[config.mk]
export PLATFORM = asap7
export DESIGN_NAME = hit_judge
export DESIGN_NICKNAME = d
export VERILOG_FILES = /design/src/rtl/hit_judge.sv
export SDC_FILE = /design/constraint.sdc
export NUM_CORES = 1
export LEC_CHECK = 0
export BUFFER_PORTS_ARGS = -buffer_cell BUFx2_ASAP7_75t_R
export CAP_MARGIN = 20
export CORE_AREA = 0.8 0.8 17.2 33.7
export CORNER = BC
export DETAILED_ROUTE_END_ITERATION = 16
export DIE_AREA = 0 0 18 34.5
export GPL_TIMING_DRIVEN = 0
export PLACE_DENSITY_LB_ADDON = 0.15
export SYNTH_ARGS = -nofsm -noshare
export SYNTH_HDL_FRONTEND = slang
export SYNTH_SLANG_ARGS = --single-unit
[constraint.sdc]
# times in ps, capacitances in fF
create_clock -name clk -period 750 [get_ports clk]
set_input_delay 112.5 -clock clk [delete_from_list [all_inputs] [get_ports clk]]
set_output_delay 112.5 -clock clk [all_outputs]
set_load 3 [all_outputs]
[src/rtl/hit_judge.sv]
// Grades each player hit against the latched goal note (PERFECT/GOOD/MISS) and keeps combo/score.
// Latency: hit or timeout sampled at cycle N -> judge_valid and score update at N+2.
// No backpressure: one-cycle pulses in and out; a goal arriving while armed queues in a 1-deep slot.
// Optional build macro HIT_JUDGE_EARLY_LATE_EN adds the judge_late, early_cnt and late_cnt outputs.
module hit_judge #(
    parameter int CLK_W    = 32,
    parameter int OCT_W    = 3,
    parameter int NOTE_W   = 3,
    parameter int SCORE_W  = 21,
    parameter int PERF_WIN = 25,
    parameter int GOOD_WIN = 75,
    parameter int PERF_PTS = 3,
    parameter int GOOD_PTS = 1
) (
    input  logic               clk,
    input  logic               rst,
    input  logic               en,
    input  logic [1:0]         difficulty,
    input  logic [CLK_W-1:0]   system_clock,
    input  logic               goal_valid,
    input  logic [OCT_W-1:0]   goal_octave,
    input  logic [NOTE_W-1:0]  goal_note,
    input  logic [CLK_W-1:0]   goal_clock,
    input  logic               goal_last,
    input  logic               hit_valid,
    input  logic [OCT_W-1:0]   hit_octave,
    input  logic [NOTE_W-1:0]  hit_note,
    input  logic [CLK_W-1:0]   hit_clock,
    output logic               judge_valid,
    output logic [1:0]         judge_grade,
    output logic [SCORE_W-1:0] combo,
    output logic [SCORE_W-1:0] max_combo,
    output logic [SCORE_W-1:0] base_score,
    output logic               armed,
    output logic               done
`ifdef HIT_JUDGE_EARLY_LATE_EN
    ,
    output logic               judge_late,
    output logic [SCORE_W-1:0] early_cnt,
    output logic [SCORE_W-1:0] late_cnt
`endif
);

    localparam logic [1:0] GR_MISS = 2'd0;
    localparam logic [1:0] GR_GOOD = 2'd1;
    localparam logic [1:0] GR_PERF = 2'd2;

    localparam logic [CLK_W-1:0] PERF_BASE = CLK_W'(PERF_WIN);
    localparam logic [CLK_W-1:0] GOOD_BASE = CLK_W'(GOOD_WIN);
    localparam logic [CLK_W-1:0] WIN_MIN   = CLK_W'(1);
    localparam logic [SCORE_W:0] PERF_ADD  = (SCORE_W+1)'(PERF_PTS);
    localparam logic [SCORE_W:0] GOOD_ADD  = (SCORE_W+1)'(GOOD_PTS);
    localparam logic [SCORE_W-1:0] SAT    = '1;

    typedef enum logic [1:0] {IDLE, ARMED, JUDGE, DONE} state_t;

    state_t state, state_n;

    // en low behaves exactly like reset
    logic clear;
    assign clear = rst || !en;

    // Latched goal, pending goal slot and latched hit
    logic [OCT_W-1:0]  g_oct, p_oct, h_oct;
    logic [NOTE_W-1:0] g_note, p_note, h_note;
    logic [CLK_W-1:0]  g_clk, p_clk, h_clk;
    logic              g_last, p_last, p_vld;
    logic              miss_q;

    // FSM control strobes
    logic goal_from_in, goal_from_pend, pend_from_in, pend_clr;
    logic hit_from_in, force_miss, judge_now;

    // Windows shrink with difficulty but never collapse to zero
    logic [CLK_W-1:0] perf_win, good_win;
    always_comb begin
        perf_win = PERF_BASE >> difficulty;
        good_win = GOOD_BASE >> difficulty;
        if (perf_win == '0) perf_win = WIN_MIN;
        if (good_win == '0) good_win = WIN_MIN;
    end

    // Timeout: tick distance past the goal, read as signed so wrap is seamless
    logic [CLK_W-1:0] age;
    logic             timeout;
    assign age     = system_clock - g_clk;
    assign timeout = $signed(age) > $signed(good_win);

    // Grade of the latched hit against the latched goal
    logic [CLK_W-1:0] d, mag;
    logic             pitch_ok;
    logic [1:0]       grade_c;
    always_comb begin
        d        = h_clk - g_clk;
        mag      = d[CLK_W-1] ? (~d + WIN_MIN) : d;
        pitch_ok = (h_oct == g_oct) && (h_note == g_note);
        grade_c  = GR_MISS;
        if (!miss_q && pitch_ok) begin
            if (mag <= perf_win)      grade_c = GR_PERF;
            else if (mag <= good_win) grade_c = GR_GOOD;
        end
    end

    // Next combo / max / score values for the current judgement
    logic               hit_ok;
    logic [SCORE_W-1:0] combo_n, max_n, score_n;
    logic [SCORE_W:0]   score_sum;
    always_comb begin
        hit_ok    = (grade_c != GR_MISS);
        combo_n   = '0;
        if (hit_ok) combo_n = (combo == SAT) ? combo : combo + SCORE_W'(1);
        max_n     = (combo_n > max_combo) ? combo_n : max_combo;
        score_sum = {1'b0, base_score} + ((grade_c == GR_PERF) ? PERF_ADD : GOOD_ADD);
        score_n   = base_score;
        if (hit_ok) score_n = score_sum[SCORE_W] ? SAT : score_sum[SCORE_W-1:0];
    end

    // State register
    always_ff @(posedge clk) begin
        if (clear) state <= IDLE;
        else       state <= state_n;
    end

    // Next-state and control decode; a hit beats both timeout and a new goal
    always_comb begin
        state_n        = state;
        goal_from_in   = 1'b0;
        goal_from_pend = 1'b0;
        pend_from_in   = 1'b0;
        pend_clr       = 1'b0;
        hit_from_in    = 1'b0;
        force_miss     = 1'b0;
        judge_now      = 1'b0;
        armed          = (state == ARMED);
        done           = (state == DONE);
        case (state)
            IDLE: begin
                if (goal_valid) begin
                    goal_from_in = 1'b1;
                    state_n      = ARMED;
                end
            end
            ARMED: begin
                if (hit_valid) begin
                    hit_from_in  = 1'b1;
                    pend_from_in = goal_valid;
                    state_n      = JUDGE;
                end else if (goal_valid) begin
                    force_miss   = 1'b1;
                    pend_from_in = 1'b1;
                    state_n      = JUDGE;
                end else if (timeout) begin
                    force_miss   = 1'b1;
                    state_n      = JUDGE;
                end
            end
            JUDGE: begin
                judge_now = 1'b1;
                pend_clr  = 1'b1;
                if (g_last) begin
                    state_n = DONE;
                end else if (goal_valid) begin
                    // a goal arriving now is newer than the slot, so it replaces it
                    goal_from_in = 1'b1;
                    state_n      = ARMED;
                end else if (p_vld) begin
                    goal_from_pend = 1'b1;
                    state_n        = ARMED;
                end else begin
                    state_n = IDLE;
                end
            end
            DONE:    ;
            default: state_n = IDLE;
        endcase
    end

    // Goal, pending slot and hit capture
    always_ff @(posedge clk) begin
        if (clear) begin
            g_oct <= '0; g_note <= '0; g_clk <= '0; g_last <= 1'b0;
            p_oct <= '0; p_note <= '0; p_clk <= '0; p_last <= 1'b0; p_vld <= 1'b0;
            h_oct <= '0; h_note <= '0; h_clk <= '0; miss_q <= 1'b0;
        end else begin
            if (goal_from_in) begin
                g_oct <= goal_octave; g_note <= goal_note;
                g_clk <= goal_clock;  g_last <= goal_last;
            end else if (goal_from_pend) begin
                g_oct <= p_oct; g_note <= p_note; g_clk <= p_clk; g_last <= p_last;
            end
            if (pend_from_in) begin
                p_vld <= 1'b1;
                p_oct <= goal_octave; p_note <= goal_note;
                p_clk <= goal_clock;  p_last <= goal_last;
            end else if (pend_clr) begin
                p_vld <= 1'b0;
            end
            if (hit_from_in) begin
                h_oct <= hit_octave; h_note <= hit_note; h_clk <= hit_clock;
                miss_q <= 1'b0;
            end else if (force_miss) begin
                miss_q <= 1'b1;
            end
        end
    end

    // Result pulse and running combo / score
    always_ff @(posedge clk) begin
        if (clear) begin
            judge_valid <= 1'b0;
            judge_grade <= GR_MISS;
            combo       <= '0;
            max_combo   <= '0;
            base_score  <= '0;
        end else begin
            judge_valid <= judge_now;
            if (judge_now) begin
                judge_grade <= grade_c;
                combo       <= combo_n;
                max_combo   <= max_n;
                base_score  <= score_n;
            end
        end
    end

`ifdef HIT_JUDGE_EARLY_LATE_EN
    // Late means strictly after the goal tick; an exact hit counts as early
    logic d_late;
    assign d_late = !d[CLK_W-1] && (d != '0);

    // Early/late tally of successful hits
    always_ff @(posedge clk) begin
        if (clear) begin
            judge_late <= 1'b0;
            early_cnt  <= '0;
            late_cnt   <= '0;
        end else if (judge_now) begin
            judge_late <= hit_ok && d_late;
            if (hit_ok && d_late && late_cnt != SAT)    late_cnt  <= late_cnt + SCORE_W'(1);
            if (hit_ok && !d_late && early_cnt != SAT)  early_cnt <= early_cnt + SCORE_W'(1);
        end
    end
`endif

endmodule

# Word level (Yosys, flattened, before mapping)
# Index checks and enable logic that the tools add are counted.
dict set report totals {
  register_bits 186
  in_bits 116
  out_inout_bits 68
  elab_cells 100
}
dict set report classes {
  n_addsub 5
  n_lt_le_gt_ge 4
  n_eq_ne 9
  n_shift 2
  mux 44
  bitwise_logic 1
  reduce_logical 16
}
# op count
set ops {}
lappend ops {{$mux 32} 5}
lappend ops {{$le 32x32->1} 2}
lappend ops {{$logic_not 32->1} 2}
lappend ops {{$sub 32x32->32} 2}
lappend ops {{$mux 21} 3}
lappend ops {{$add 32x1->32 const B} 1}
lappend ops {{$gt 32x32->1} 1}
lappend ops {{$not 32->32} 1}
lappend ops {{$shr 5x2->32 const A} 1}
lappend ops {{$shr 7x2->32 const A} 1}
lappend ops {{$add 21x2->22} 1}
lappend ops {{$mux 1} 22}
lappend ops {{$add 21x1->21 const B} 1}
lappend ops {{$eq 21x21->1 const B} 1}
lappend ops {{$gt 21x21->1} 1}
lappend ops {{$mux 2} 8}
lappend ops {{$mux 3} 4}
lappend ops {{$eq 2x2->1 const B} 3}
lappend ops {{$eq 3x3->1} 2}
lappend ops {{$pmux 2 s3} 1}
lappend ops {{$reduce_bool 2->1} 3}
lappend ops {{$ne 4x3->1 const B} 1}
lappend ops {{$reduce_and 2->1} 2}
lappend ops {{$reduce_and 3->1} 1}
lappend ops {{9 further kinds} 11}

# Depth between registers and ports, before layout
# Gate-level depths: netlist of the first run.
dict set report logic_depth {
  word_depth 12
  depth_mapped 27
  ltp_nobuf 25
}

# Worst setup path before layout of the first run
# OpenSTA, ideal clock, no wires.
dict set report synth_path {
  kind {reg-to-reg}
  startpoint {reg g_clk[0]}
  endpoint {reg base_score[19]}
  setup_ps 15.0
  arrival_time_ps 619.6
  t_required_ps 735.0
  setup_slack_ps 115.4
  stages_incl_launch_ff 26
  n_path_buf 0
  synth_period_minus_slack_ps 634.6
  cell_sequence {DFFHQNx1 INVx1 AND2x2 FAx1 XNOR2x2 XNOR2x2 AND2x2 AND5x2 AND3x1 AND5x1 AND5x1 AND5x1 OR3x1 AND3x2 NAND3x1 OR2x2 FAx1 INVx1 OR3x1 OR3x1 OR3x1 OR3x1 OR3x1 XNOR2x2 AO21x1 AND2x2}
}
dict set report synth_between {
  elab_chain_len 12
  word_cells_on_any_way 15
  classes_between {add/sub: 3; order compare: 2; eq/ne: 1; mux: 6; bitwise: 1; reduce/logical: 2}
}
# element line
set synth_rtl {}
lappend synth_rtl {{start, declared} 66} ;# logic [CLK_W-1:0] g_clk, p_clk, h_clk;
lappend synth_rtl {{start signal, assigned} 187} ;# g_clk <= goal_clock; g_last <= goal_last;
lappend synth_rtl {{start signal, assigned} 189} ;# g_oct <= p_oct; g_note <= p_note; g_clk <= p_clk; g_last <= p_last;
lappend synth_rtl {{$sub 32x32->32 (*)} 94} ;# d = h_clk - g_clk;
lappend synth_rtl {{$not 32->32} 95} ;# mag = d[CLK_W-1] ? (~d + WIN_MIN) : d;
lappend synth_rtl {{$add 32x1->32} 95}
lappend synth_rtl {{$mux 32 (*)} 95}
lappend synth_rtl {{$le 32x32->1} 100} ;# else if (mag <= good_win) grade_c = GR_GOOD;
lappend synth_rtl {{$mux 1} 100}
lappend synth_rtl {{$mux 2 (*)} 99} ;# if (mag <= perf_win) grade_c = GR_PERF;
lappend synth_rtl {{$mux 2 (*)} 98} ;# if (!miss_q && pitch_ok) begin
lappend synth_rtl {{$eq 2x2->1} 113} ;# score_sum = {1'b0, base_score} + ((grade_c == GR_PERF) ? PERF_ADD : GOOD_ADD);
lappend synth_rtl {{$mux 2} 113}
lappend synth_rtl {{$add 21x2->22} 113}
lappend synth_rtl {{$mux 21} 115} ;# if (hit_ok) score_n = score_sum[SCORE_W] ? SAT : score_sum[SCORE_W-1:0];
lappend synth_rtl {{end signal, assigned} 221} ;# base_score <= score_n;
lappend synth_rtl {{end, declared} 33} ;# output logic [SCORE_W-1:0] base_score,
# Mark *: on every way between the ends. The rest lies on a longest branch, timed or not.
# A chain may end at the register's enable or synchronous reset.

# Worst setup path in the final report of the first run
# Same ends and word-level chain as after synthesis.

==> flow_summary_export.csv, run 1 <==
group,metric,value,unit
outcome,status,"finished, final reports clean",
place,place_hpwl,5270,um
worst_setup_path,start_kind,"register",
power,power_frac_clock,0.349,
worst_setup_path,crit_family,"simple AND/OR/NAND/NOR gates",
clocking,clk_latency,66,ps
clocking,cts.repair.resized,0,
floorplan,row_count,121,
synthesis,synth_commonest_cells,"DFFHQNx1 (186), NAND2x1 (181), OA211x2 (178)",
worst_setup_path,path_buf_inv,2,
worst_setup_path,ff2ff_setup_slack,53,ps
finish,final_nets,2278,
synthesis,syn_avg_cell_area,0.122,um2
worst_hold_path,min_to,"base_score[20]$_SDFFE_PP0P_",
floorplan,core-area,535,um2
synthesis,synth_fp_nets,2077,
timing,timing.fmax,1440,MHz
global_route,m2_usage,0.200,
global_route,grt-ovfl-total,0,
drt,drtIter0Drc,379,
power,swShare,0.354,
power,p_comb_frac,0.348,
clocking,cts_setup_buffers,0,
global_route,grt_max_degree,23,
clocking,cts_sinks,186,
clocking,htreeDepth,4,
worst_hold_path,min_from,"base_score[20]$_SDFFE_PP0P_",
timing,rsz0062_at_grt,"no",
clocking,cts_tree,"built",
drt,drtPass1Iterations,4,
synthesis,synth_xor_area_frac,0.0976,
synthesis,yosysTopAreaCell,"DFFHQNx1",
worst_setup_path,crit_path_end_kind,"register",
power,ir_worst_vdd,3.15,mV
synthesis,synth_cells,1957,
worst_setup_path,critPathMaxStageDelay,61,ps
timing,finalHoldViolations,0,
finish,syn2layout_area_growth,12.8,%
global_route,grt_usage,0.121,
worst_setup_path,worstPathMaxFanout,8,
finish,drive_gt1_frac,0.456,
worst_setup_path,crit_type,"register to register",
global_route,grt_pass1_wl,9400,um
worst_setup_path,slowest_stage,"DFFHQNx1",
finish,antenna_cells,0,
drt,wl_per_cell,2.60,um
power,p_seq_frac,0.303,
synthesis,synth_comb_area_leader,"compound AO/OA/AOI/OAI gates",
drt,vias,18600,
synthesis,yosysWarnings,1,
floorplan,die_h,34.5,um
drt,drc,0,
global_route,top_usage_layer,"M3",
drt,vias_per_cell,7.70,
worst_setup_path,cpMostUsedCell,"OR3x1",
place,routabilityCongestion,0.591,
place,post-place-ws,56.1,ps
worst_setup_path,cp_num_cells,25,
timing,final_max_slew_viol_count,0,
worst_hold_path,min_delay_path_depth,1,
timing,setup_viol,0,
worst_setup_path,crit_start,"g_clk[0]$_SDFFE_PP0P_",
synthesis,synth_compound_area_frac,0.304,
worst_setup_path,r2r_start,"g_clk[0]$_SDFFE_PP0P_",
floorplan,die_w,18,um
drt,wl,6280,um
synthesis,ys_ff_latch,186,
synthesis,yosysMostFrequentCell,"DFFHQNx1",
global_route,grt_pass1_vias,18000,
timing,layout_setup_ws,53.3,ps
clocking,clkTransAtPathRegs,14,ps
timing,fin_skew,7.18,ps
synthesis,syn_area,239,um2
timing,setup_tns,0,ps
worst_hold_path,min_path_type,"register to register",
worst_setup_path,cp_data_arrival_time,751,ps
synthesis,synth_adder_area_share,0.0298,
worst_setup_path,required,804,ps
clocking,postCtsHoldBufs,0,
power,powerDensity,4770,mW/mm2
floorplan,design.die.area,621,um2
clocking,root_buffer,"BUFx8",
timing,slew_headroom,0.794,
timing,tightestPinTransition,65.9,ps
synthesis,yosys_most_used_dff,"DFFHQNx1",
clocking,clockBufferDepth,2,
synthesis,synthArstFlopShare,0,
drt,ant_nets,0,
timing,period_share,0.929,
clocking,numCtsBuffers,17,
worst_setup_path,r2r_end,"base_score[19]$_SDFFE_PP0P_",
synthesis,yosys.area.top_type_share,0.227,
power,switchingPower,0.456,mW
floorplan,pin_count,184,
power,p_int,0.830,mW
global_route,use_m4,0.0247,
power,power.leakage,189,nW
synthesis,synthDistinctLibCells,49,
flow_run,cap_viol_max_count,0,
finish,final-instance-count-excl-fill,2413,
worst_setup_path,r2r_cells,25,
timing,period_needed,697,ps
global_route,grtUsagem3,0.308,
place,numPlacedInstances,2381,
synthesis,synth-simple-area-share,0.276,
synthesis,synth_area_leaders,"DFFHQNx1 (23%), OA211x2 (8.7%), XNOR2x2 (6.7%), NAND2x1 (6.6%), AO21x1 (5.1%)",
synthesis,seq_area_frac_synth,0.227,
floorplan,start_util,0.447,
place,io_buffers,182,
## cell usage in the layout, fill, tap and decap left out, types with 70 or more instances in the layout
| cell type | Yosys | final |
|---|---|---|
| DFFHQNx1 | 186 | 186 |
| OA211x2 | 178 | 178 |
| NOR2x1 | 95 | 95 |
| XNOR2x2 | 100 | 100 |
| OA21x2 | 73 | 73 |
| OR3x1 | 70 | 70 |
| NAND2x1 | 181 | 181 |
| INVx1 | 152 | 152 |
| BUFx2 | 95 | 277 |
| AO21x1 | 139 | 139 |
| AND2x2 | 107 | 107 |
## area by class of cell
type	instances	area, um2
multi-input combinational	1504	169
buffer	114	9.00
clock buffer	17	5.31
inverter	153	6.71
fill	2911	265
timing repair buffer	182	13.3
tap	242	7.06
sequential	186	54.2
clock inverter	15	5.02
## stage by stage
stage / instance area (um2) / util / power (mW) / hold WS, ps
final: 270 / 0.504 / 1.29 / 38.3
after floorplan: 239 / - / 0.782 / 36.9
after global routing: 270 / 0.504 / 1.32 / 39.4
after global placement: 259 / 0.485 / 0.845 / 38.4
after detailed placement: 259 / 0.485 / 0.848 / 38.4
after CTS: 270 / 0.504 / 1.29 / 38.5
## power by group through the flow
stage / registers, mW / logic, mW / clock network [mW]
after floorplan: 0.400 / 0.381 / 0
after global placement: 0.401 / 0.444 / 0
after detailed placement: 0.401 / 0.446 / 0
after CTS: 0.389 / 0.447 / 0.456
after global routing: 0.389 / 0.464 / 0.468
final: 0.389 / 0.448 / 0.449
## registers in the layout (all words and copies together) (netlist names), 2 cells and up
name / flops
base_score: 21
p_clk: 32
combo: 21
h_oct: 3
g_clk: 32
p_note: 3
g_oct: 3
state: 2
h_clk: 32
g_note: 3
p_oct: 3
h_note: 3
judge_grade: 2
max_combo: 21
## metal layers
layer  wire length, um  up-vias
M1                   -     7437
M2                1890    10200
M3                3770      757
M4                 339      146
M5                 275        0
M6                   0        0
M7                   0        -
## cell families (layout without fill, tap and decap cells)
group                    count (synthesis)  in the layout
adder cells (fa/ha/maj)                 52             52
flip-flops                             186            186
buffers and inverters                  267            481
AND/OR/NAND/NOR                        706            706
XOR/XNOR                               145            145
AO/OA/AOI/OAI                          601            601
## worst max path at each step
stage,to,slack (ps)
after floorplan,base_score[19]$_SDFFE_PP0P_,115
after global placement,base_score[19]$_SDFFE_PP0P_,60
after detailed placement,base_score[19]$_SDFFE_PP0P_,56
after CTS,base_score[19]$_SDFFE_PP0P_,55
after global routing,base_score[19]$_SDFFE_PP0P_,36
final,base_score[19]$_SDFFE_PP0P_,53
## worst register-to-register path, stage by stage (launching register included)
cell and delay [ps]:
DFFHQNx1 61, INVx1 24, AND2x2 22, FAx1 24, XNOR2x2 30, XNOR2x2 27, AND2x2 27, AND5x2 40
AND3x1 28, AND5x1 40, AND5x1 35, AND5x1 31, OR3x1 15, AND3x2 28, NAND3x1 13, OR2x2 22
FAx1 16, INVx1 15, OR3x1 29, OR3x1 27, OR3x1 29, OR3x1 33, OR3x1 25, XNOR2x2 21
AO21x1 11, AND2x2 14
Power figures use the tool's default switching activity.
==> run 2: changes to the inputs <==
Clock period 750 ps to 580 ps, I/O delays scaled along.
==> run 2 against run 1 <==
  * Non-clock buffer count increased by 69
  * Cell area increased by 3.2%
  * The flow now finishes with violations (setup timing)
  * Total power increased by 33%
  * Clock skew increased by 1.9 ps
  * Sequential share of layout area decreased by 0.62 points
  * Maximum frequency increased by 11%
  * First-iteration DRC count increased by 5.8%
  * Register-to-register slack got worse by 100 ps
  * Largest power group is now combinational cells
  * Critical path type unchanged
  * Clock power increased by 28%
  * Critical endpoint is now max_combo[10]$_SDFFE_PP0P_
  * Die area unchanged
  * Count of clock-buffer cells in the layout increased by 2
==> flow_summary_export.csv, run 2 (synthesis results as in run 1) <==
group,metric,value,unit
outcome,failed_checks,"setup timing",
timing,period_share,1.08,
clocking,htreeDepth,4,
clocking,root_buffer,"BUFx8",
finish,layout_commonest_cell,"BUFx2",
timing,holdWs,38.4,ps
global_route,grt_max_degree,21,
global_route,grt_pass1_wl,9650,um
timing,slew_headroom,0.755,
worst_setup_path,critPathMaxStageDelay,48,ps
floorplan,start_util,0.447,
timing,setup_tns,-1178,ps
clocking,postCtsHoldBufs,0,
floorplan,design.die.area,621,um2
timing,layout_setup_ws,-48.4,ps
floorplan,die_w,18,um
floorplan,die_h,34.5,um
worst_setup_path,start_kind,"register",
finish,final_core_util,0.521,
drt,wl,6550,um
global_route,grt_usage,0.124,
timing,period_needed,628,ps
worst_setup_path,path_buf_inv,4,
timing,finalHoldViolations,0,
global_route,grt-ovfl-total,0,
drt,wl_per_cell,2.64,um
outcome,status,"finished, violations left",
timing,rsz0062_at_grt,"yes",
worst_setup_path,r2r_cells,24,
worst_setup_path,crit_path_end_kind,"register",
finish,final_nets,2348,
floorplan,pin_count,184,
finish,top_regs,"g_clk (32), h_clk (32), p_clk (32)",
power,powerDensity,6140,mW/mm2
clocking,clkTransAtPathRegs,20,ps
place,routabilityCongestion,0.566,
timing,fin_skew,9.11,ps
worst_setup_path,required,637,ps
worst_setup_path,crit_type,"register to register",
drt,ant_nets,0,
worst_hold_path,min_delay_path_depth,2,
finish,drive_gt1_frac,0.491,
global_route,grt_pass1_vias,18400,
finish,antenna_cells,0,
worst_setup_path,slowest_stage,"DFFHQNx2",
power,ir_worst_vdd,3.42,mV
worst_hold_path,min_path_type,"input pin to register",
finish,layout_common_cells,"BUFx2 (271), DFFHQNx1 (183), NAND2x1 (180)",
drt,drtIter0Drc,401,
worst_setup_path,crit_chain,"INVx2, AND2x4, FAx1, MAJx2, AO222x2, AND2x4, XNOR2x2, NAND3x1, OR5x1, OR3x1, OR5x1, OR4x1, AND5x2, AND3x4, BUFx6f, AO31x2, AO22x2, OR4x1, AOI211x1, BUFx3, OA31x2, BUFx6f, NOR2x1, OA21x2",
clocking,clk_latency,67,ps
flow_run,cap_viol_max_count,0,
timing,final_max_slew_viol_count,0,
drt,vias_per_cell,7.76,
drt,drtPass1Iterations,5,
drt,drc,0,
clocking,cts_sinks,186,
clocking,cts_tree,"built",
place,io_buffers,182,
timing,timing.fmax,1590,MHz
worst_setup_path,cp_data_arrival_time,686,ps
timing,tightestPinTransition,78.5,ps
finish,syn2layout_area_growth,16.5,%
worst_setup_path,crit_family,"simple AND/OR/NAND/NOR gates",
timing,setup_viol,31,
clocking,clockBufferDepth,2,
worst_setup_path,worstPathMaxFanout,10,
drt,vias,19300,
clocking,numCtsBuffers,17,
floorplan,row_count,121,
power,power.leakage,202,nW
place,place_hpwl,5320,um
worst_setup_path,cp_num_cells,24,
floorplan,core-area,535,um2
[run 2: area by class of cell]
type | count | area, um2
Timing Repair Buffer | 252 | 19.9
Inverter | 153 | 6.72
Clock buffer | 19 | 5.82
Sequential cell | 186 | 54.3
Multi-Input combinational cell | 1505 | 172
Clock inverter | 13 | 3.05
Tap cell | 242 | 7.06
Buffer | 113 | 9.54
Fill cell | 2919 | 256
[run 2: timing repair]
| action | in CTS | in global routing |
|---|---|---|
| resized for setup | 33 | 28 |
| setup buffers | 48 | 20 |
| pin swaps | 38 | 60 |
| setup endpoints to repair | 53 | 41 |
| cloned | 2 | 3 |
[run 2: final timing paths]
path	slack, ps	end	from
worst min register to register	41	base_score[20]$_SDFFE_PP0P_	base_score[20]$_SDFFE_PP0P_
worst min-delay path	38	miss_q$_SDFFE_PP0P_	hit_valid
worst max-delay path	-48	max_combo[10]$_SDFFE_PP0P_	g_clk[0]$_SDFFE_PP0P_
worst max register to register	-48	max_combo[10]$_SDFFE_PP0P_	g_clk[0]$_SDFFE_PP0P_
[run 2: metrics by stage]
| stage | cells | area [um2] | setup slack, ps | total power, mW |
|---|---|---|---|---|
| floorplan | 1957 | 240 | -21.8 | 1.02 |
| global placement | 2381 | 260 | -82.4 | 1.10 |
| finish | 2483 | 278 | -48.4 | 1.71 |
| global route | 2483 | 278 | -52.9 | 1.75 |
| CTS | 2462 | 275 | -44.5 | 1.70 |
| detailed placement | 2381 | 260 | -84.0 | 1.10 |
[run 2: where the power goes]
part	internal (mW)	switching, mW
registers	0.495	0.00692
logic	0.311	0.324
clock network	0.313	0.260
[run 2: metal layers]
metal / global-route usage / up-vias / wire length [um]
M1: - / 7577 / -
M2: 0.203 / 10700 / 1940
M3: 0.327 / 859 / 4010
M4: 0.0226 / 152 / 358
M5: 0.0348 / 0 / 234
M6: 0 / 0 / 0
M7: 0 / - / 0
